### config.mk
export PLATFORM = ihp-sg13g2
export DESIGN_NAME = imm_fetch_ctrl
export DESIGN_NICKNAME = d
export VERILOG_FILES = /design/src/rtl/imm_fetch_ctrl.sv
export SDC_FILE = /design/constraint.sdc
export NUM_CORES = 1
export LEC_CHECK = 0
export BUFFER_PORTS_ARGS = -buffer_cell sg13g2_buf_2
export CAP_MARGIN = 15
export CORE_ASPECT_RATIO = 1.75
export CORE_MARGIN = 20
export CORE_UTILIZATION = 40
export DETAILED_ROUTE_END_ITERATION = 8
export GPL_TIMING_DRIVEN = 0
export SYNTH_ARGS = -nofsm -noshare
export SYNTH_HDL_FRONTEND = slang
export SYNTH_SLANG_ARGS = --single-unit
### constraint.sdc
create_clock -name clk -period 4.5 [get_ports clk]
set_input_delay 0.9 -clock clk [delete_from_list [all_inputs] [get_ports clk]]
set_output_delay 0.9 -clock clk [all_outputs]
set_load 0.05 [all_outputs]
### src/rtl/imm_fetch_ctrl.sv
// Pairs an opcode word with an optional 16-bit immediate and presents both to decode as one registered beat.
// Optional: define IMM_ZEXT_EN to add in_zext, selecting zero- instead of sign-extension per instruction.
module imm_fetch_ctrl #(
  parameter int INSTR_W = 16,
  parameter int DATA_W  = 32,
  parameter int TIMEOUT = 15
) (
  input  logic               clk,
  input  logic               rst,
  input  logic               in_valid,
  output logic               in_ready,
  input  logic [INSTR_W-1:0] in_word,
  input  logic               in_need_imm,
`ifdef IMM_ZEXT_EN
  input  logic               in_zext,
`endif
  input  logic               flush,
  output logic               out_valid,
  input  logic               out_ready,
  output logic [INSTR_W-1:0] out_instr,
  output logic [DATA_W-1:0]  out_imm,
  output logic               out_has_imm,
  output logic               busy,
  output logic               timeout_err
);

  // Handshake: a word moves when in_valid && in_ready; a beat moves when out_valid && out_ready.
  // in_ready is high whenever the output register is empty or being drained this cycle.

  localparam int CNT_W = (TIMEOUT > 1) ? $clog2(TIMEOUT) : 1;

  typedef enum logic [0:0] {IDLE, WAIT_IMM} state_t;

  state_t             state;
  logic [CNT_W-1:0]   cnt;
  logic [INSTR_W-1:0] op_q;
  logic [DATA_W-1:0]  imm_ext;
  logic               accept;
`ifdef IMM_ZEXT_EN
  logic               zext_q;
`endif

  assign in_ready = !out_valid || out_ready;
  assign accept   = in_valid && in_ready;
  assign busy     = (state == WAIT_IMM);

  always_comb begin
    imm_ext = {{(DATA_W-INSTR_W){in_word[INSTR_W-1]}}, in_word};
`ifdef IMM_ZEXT_EN
    if (zext_q) imm_ext = {{(DATA_W-INSTR_W){1'b0}}, in_word};
`endif
  end

  always_ff @(posedge clk or posedge rst) begin
    if (rst) begin
      state       <= IDLE;
      cnt         <= '0;
      op_q        <= '0;
      out_valid   <= 1'b0;
      out_instr   <= '0;
      out_imm     <= '0;
      out_has_imm <= 1'b0;
      timeout_err <= 1'b0;
`ifdef IMM_ZEXT_EN
      zext_q      <= 1'b0;
`endif
    end else begin
      timeout_err <= 1'b0;
      if (flush) begin
        // Anything accepted alongside a flush is discarded, including a pending opcode word.
        state     <= IDLE;
        out_valid <= 1'b0;
        cnt       <= '0;
      end else begin
        if (out_valid && out_ready) out_valid <= 1'b0;
        case (state)
          IDLE: begin
            if (accept) begin
              if (in_need_imm) begin
                op_q  <= in_word;
                cnt   <= '0;
                state <= WAIT_IMM;
`ifdef IMM_ZEXT_EN
                zext_q <= in_zext;
`endif
              end else begin
                out_valid   <= 1'b1;
                out_instr   <= in_word;
                out_imm     <= '0;
                out_has_imm <= 1'b0;
              end
            end
          end
          WAIT_IMM: begin
            if (accept) begin
              out_valid   <= 1'b1;
              out_instr   <= op_q;
              out_imm     <= imm_ext;
              out_has_imm <= 1'b1;
              state       <= IDLE;
            end else if ((TIMEOUT != 0) && (cnt == CNT_W'(TIMEOUT - 1))) begin
              state       <= IDLE;
              cnt         <= '0;
              timeout_err <= 1'b1;
            end else begin
              cnt <= cnt + 1'b1;
            end
          end
          default: state <= IDLE;
        endcase
      end
    end
  end

endmodule

# Word-level counts from Yosys, hierarchy flattened
# Index checks and enable logic that the tools add are counted.
word_totals:
  reg_bits: 72
  input_bits: 22
  output_inout_bits: 53
  elab_cells: 59
classes:
  addsub: 1
  eq_ne: 7
  n_mux: 34
  n_bitwise: 2
  reduce_logical: 7
op_table:
  columns: ["operator", "n"]
  rows:
  - ["two-way mux 32 bit", 3]
  - ["case mux 32 bit (2 select lines)", 1]
  - ["two-way mux 16 bit", 3]
  - ["case mux 16 bit (2 select lines)", 1]
  - ["two-way mux 4 bit", 5]
  - ["two-way mux 1 bit", 17]
  - ["!= test 3 bit (second input constant)", 3]
  - ["case mux 4 bit (2 select lines)", 1]
  - ["AND reduction 4 bit", 2]
  - ["case mux 1 bit (2 select lines)", 3]
  - ["adder 4 x 1 -> 4 bit (second input constant)", 1]
  - ["equality test 4 bit (second input constant)", 1]
  - ["!= test 2 bit (second input constant)", 2]
  - ["AND reduction 3 bit", 1]
  - ["logical AND 1 bit", 2]
  - ["!= test 2 x 1 -> 1 bit (second input constant)", 1]
  - ["inverter 1 bit", 2]
  - ["zero test 1 bit", 1]
  - ["logical OR 1 bit", 1]

# Depth between registers and ports, before layout
depth:
  ltp_word: 6
  depth_mapped: 7
  depth_no_buf: 5

# Least setup slack after synthesis
# OpenSTA, ideal clock, no wires.
synth_path:
  path_type: "input port to output port"
  startpoint: "input port out_ready"
  endpoint: "output port in_ready"
  arrival_time_ns: 1.064
  required_ns: 3.600
  slack_ns: 2.536
  path_stages: 2
  n_path_buf: 0
  path_cell_list: "nor2b_2 > inv_4"
synth_between:
  elab_chain_len: 1
synth_rtl:
  columns: ["element", "line", "text"]
  rows:
  - ["start, declared", "19", "input logic out_ready,"]
  - ["logical OR 1 bit", "43", "assign in_ready = !out_valid || out_ready;"]
  - ["end, declared", "11", "output logic in_ready,"]
# Every way passes these cells.

# Worst setup path in the final report
# Ends and elaborated chain as after synthesis.

==> impl_metrics.ini <==
[outcome]
status = completed

[logic_synthesis]
synth_compound_area_share_pct = 12.0
synth_top_area_share_pct = 59.4
yosysMostFrequentCell = dfrbpq_1
synth-main-ff-cell = dfrbpq_1
yosys.area_share.simple_pct = 12.6
synth_comb_area_leader = simple AND/OR/NAND/NOR gates
ys_seq_elements = 56
synth_nets = 280
yosys-top-cells-count = dfrbpq_1, o21ai_1, nand2_1, inv_1, buf_1
synth_mux_area_share_pct = 6.28
synth.avg_cell_area_sq_um = 17.9
ys_seq_area_share_pct = 59.4
yosys.area.top_type = dfrbpq_1
synthTopCellsByArea = dfrbpq_1, o21ai_1, mux2_1, nand2_1, a21oi_1
synthXorXnorAreaFrac_pct = 0
synthesis.area_sq_um = 4620
synth_cells = 258
yosys_warnings = 1
synthDistinctLibCells = 23

[grt]
grt_pass1_wl_mm = 14.4
overflow = 0
track_usage_pct = 6.23
antenna_found_initial = 0
grt_pass1_vias = 1993
grt_max_degree = 9

[route]
dr.pass1.iters = 4
first_iter_violations = 79
drc = 0
route.metal3.wl_mm = 3.71
drtAntennaViolNets = 0
routed_wirelength_mm = 9.77
wl_metal4_um = 192
metal2Wirelength_mm = 5.87
vias = 2038
viasPerCell = 5.61
wire_per_inst_um = 26.9

[power]
leakagePower_nw = 366
ir_drop_mv = 2.38
p_per_area_nw_per_um2 = 219

[cts]
cts_sinks = 56
post_cts_resized = 0
postCtsHoldBufs = 0
htreeDepth = 3
cts_buffer_depth = 2
clk_latency_ps = 240
cts_root_buf = buf_4
clkTransAtPathRegs_ps = 50
cts_tree = built
cts_buffers = 9
cts_setup_buffers = 0

[timing]
layout_setup_ws_ps = 2350
hold_ws_ps = 287
slew_violations = 0
fmax_mhz = 466
drv_fanout = 0
min_period_ps = 2150
hold_viol = 0
post-route-period-util_pct = 47.7
worst_pin_slew_ps = 261
finalSetupTns_ps = 0
rsz0062_at_grt = false
finalClockSkew_ps = 4.18
setup_viol = 0
slew_headroom_pct = 89.6

[layout]
seq_area_sq_um = 2740
diodes = 0
fin_nets = 387
multiInputGateArea_sq_um = 1430
drive_gt1_share_pct = 26.7
syn2layout_area_growth_pct = 20.8
n_fill_cell = 651

[placement]
place_congestion = 0.513
pre_cts_ws_ps = 2320
portBuffers = 74
place_hpwl_mm = 7.86

[floorplanning]
die_w_um = 121
dieArea_sq_um = 22100
fp-row-count = 36
core_area_sq_um = 11000
initial_core_util_pct = 42.1
fp.dieH_um = 182
taps = 0
io_pins = 75

[worst_setup_path]
arrival_ps = 1250
end_kind = output pin
critPathKind = input pin to output pin
cp_data_required_time_ps = 3600
start_kind = input pin
path_max_fanout = 5

[flow_run]
max_cap_viol_count = 0

[min_path]
hold_class = flip-flop to flip-flop
==> state kept, by name, summed over array words and instances (netlist names) <==
name / cells
cnt: 4
out_instr: 16
op_q: 16
timeout_err: 1
out_has_imm: 1
busy: 1
out_imm: 16
out_valid: 1
==> final timing paths <==
path                                          startpoint                         to  slack, ps  cells after the start
worst max-delay path                           out_ready                   in_ready       2350                      4
max in group asynchronous                            rst  out_instr[15]$_DFFE_PP0P_       2930                      5
worst max register to register            busy$_DFF_PP0_   out_instr[7]$_DFFE_PP0P_       2860                     10
worst min-delay path            out_instr[1]$_DFFE_PP0P_   out_instr[1]$_DFFE_PP0P_        290                      2
min in group asynchronous                            rst   out_instr[2]$_DFFE_PP0P_       1200                      4
worst min register to register  out_instr[1]$_DFFE_PP0P_   out_instr[1]$_DFFE_PP0P_        290                      2
==> through the flow <==
stage | power, mW | cells | area [sq um] | util [%]
after CTS | 1.23 | 363 | 5580 | 50.9
after global placement | 1.05 | 332 | 5290 | 48.2
after global routing | 1.27 | 363 | 5580 | 50.9
after detailed placement | 1.06 | 354 | 5450 | 49.7
final | 1.22 | 363 | 5580 | 50.9
after floorplan | 0.978 | 258 | 4620 | -
==> final cells by class <==
cell class / count / share of cell area [%]
Sequential cell: 56 / 49.1
Multi-Input combinational cell: 150 / 25.5
Timing Repair Buffer: 96 / 14.9
Buffer: 30 / 5.85
Inverter: 22 / 2.24
Clock buffer: 9 / 2.34
==> routing by layer <==
layer | share of wire, % | global-route usage (%)
Metal5 | 0 | 0
Metal4 | 2.0 | 0.167
Metal3 | 38 | 7.94
Metal2 | 60 | 17.9
==> critical path, stage by stage <==
cell	delay, ps
buf_2	60
nor2b_2	90
inv_4	60
buf_2	140
==> where the power goes <==
group	switching, mW	total (mW)	internal [mW]
clock network	0.0988	0.173	0.0737
logic	0.171	0.253	0.0816
registers	0.0246	0.798	0.773
==> cells by family (layout without fill, tap and decap cells) <==
| group | count (synthesis) | after routing |
|---|---|---|
| DFF | 56 | 56 |
| and+or+nand+nor | 73 | 73 |
| muxes | 16 | 16 |
| buffers and inverters | 52 | 157 |
| AOI/OAI and AO/OA | 61 | 61 |
==> layout by cell type (no fill, tap or decap) <==
cell       n
nand2_2    1
buf_8      3
dfrbpq_1  56
mux2_1    16
nand4_1    2
nor2b_2    1
a22oi_1    1
nor2b_1    3
or3_1      1
a21oi_1   18
inv_1     21
nand3b_1   2
nand2_1   40
inv_4      1
buf_2     78
o21ai_1   42
nand3_1    2
nand2b_1   1
buf_16     1
nor2_1    19
buf_4     11
nand2b_2   1
buf_1     42
No activity file was read; power rests on OpenSTA's default activity.
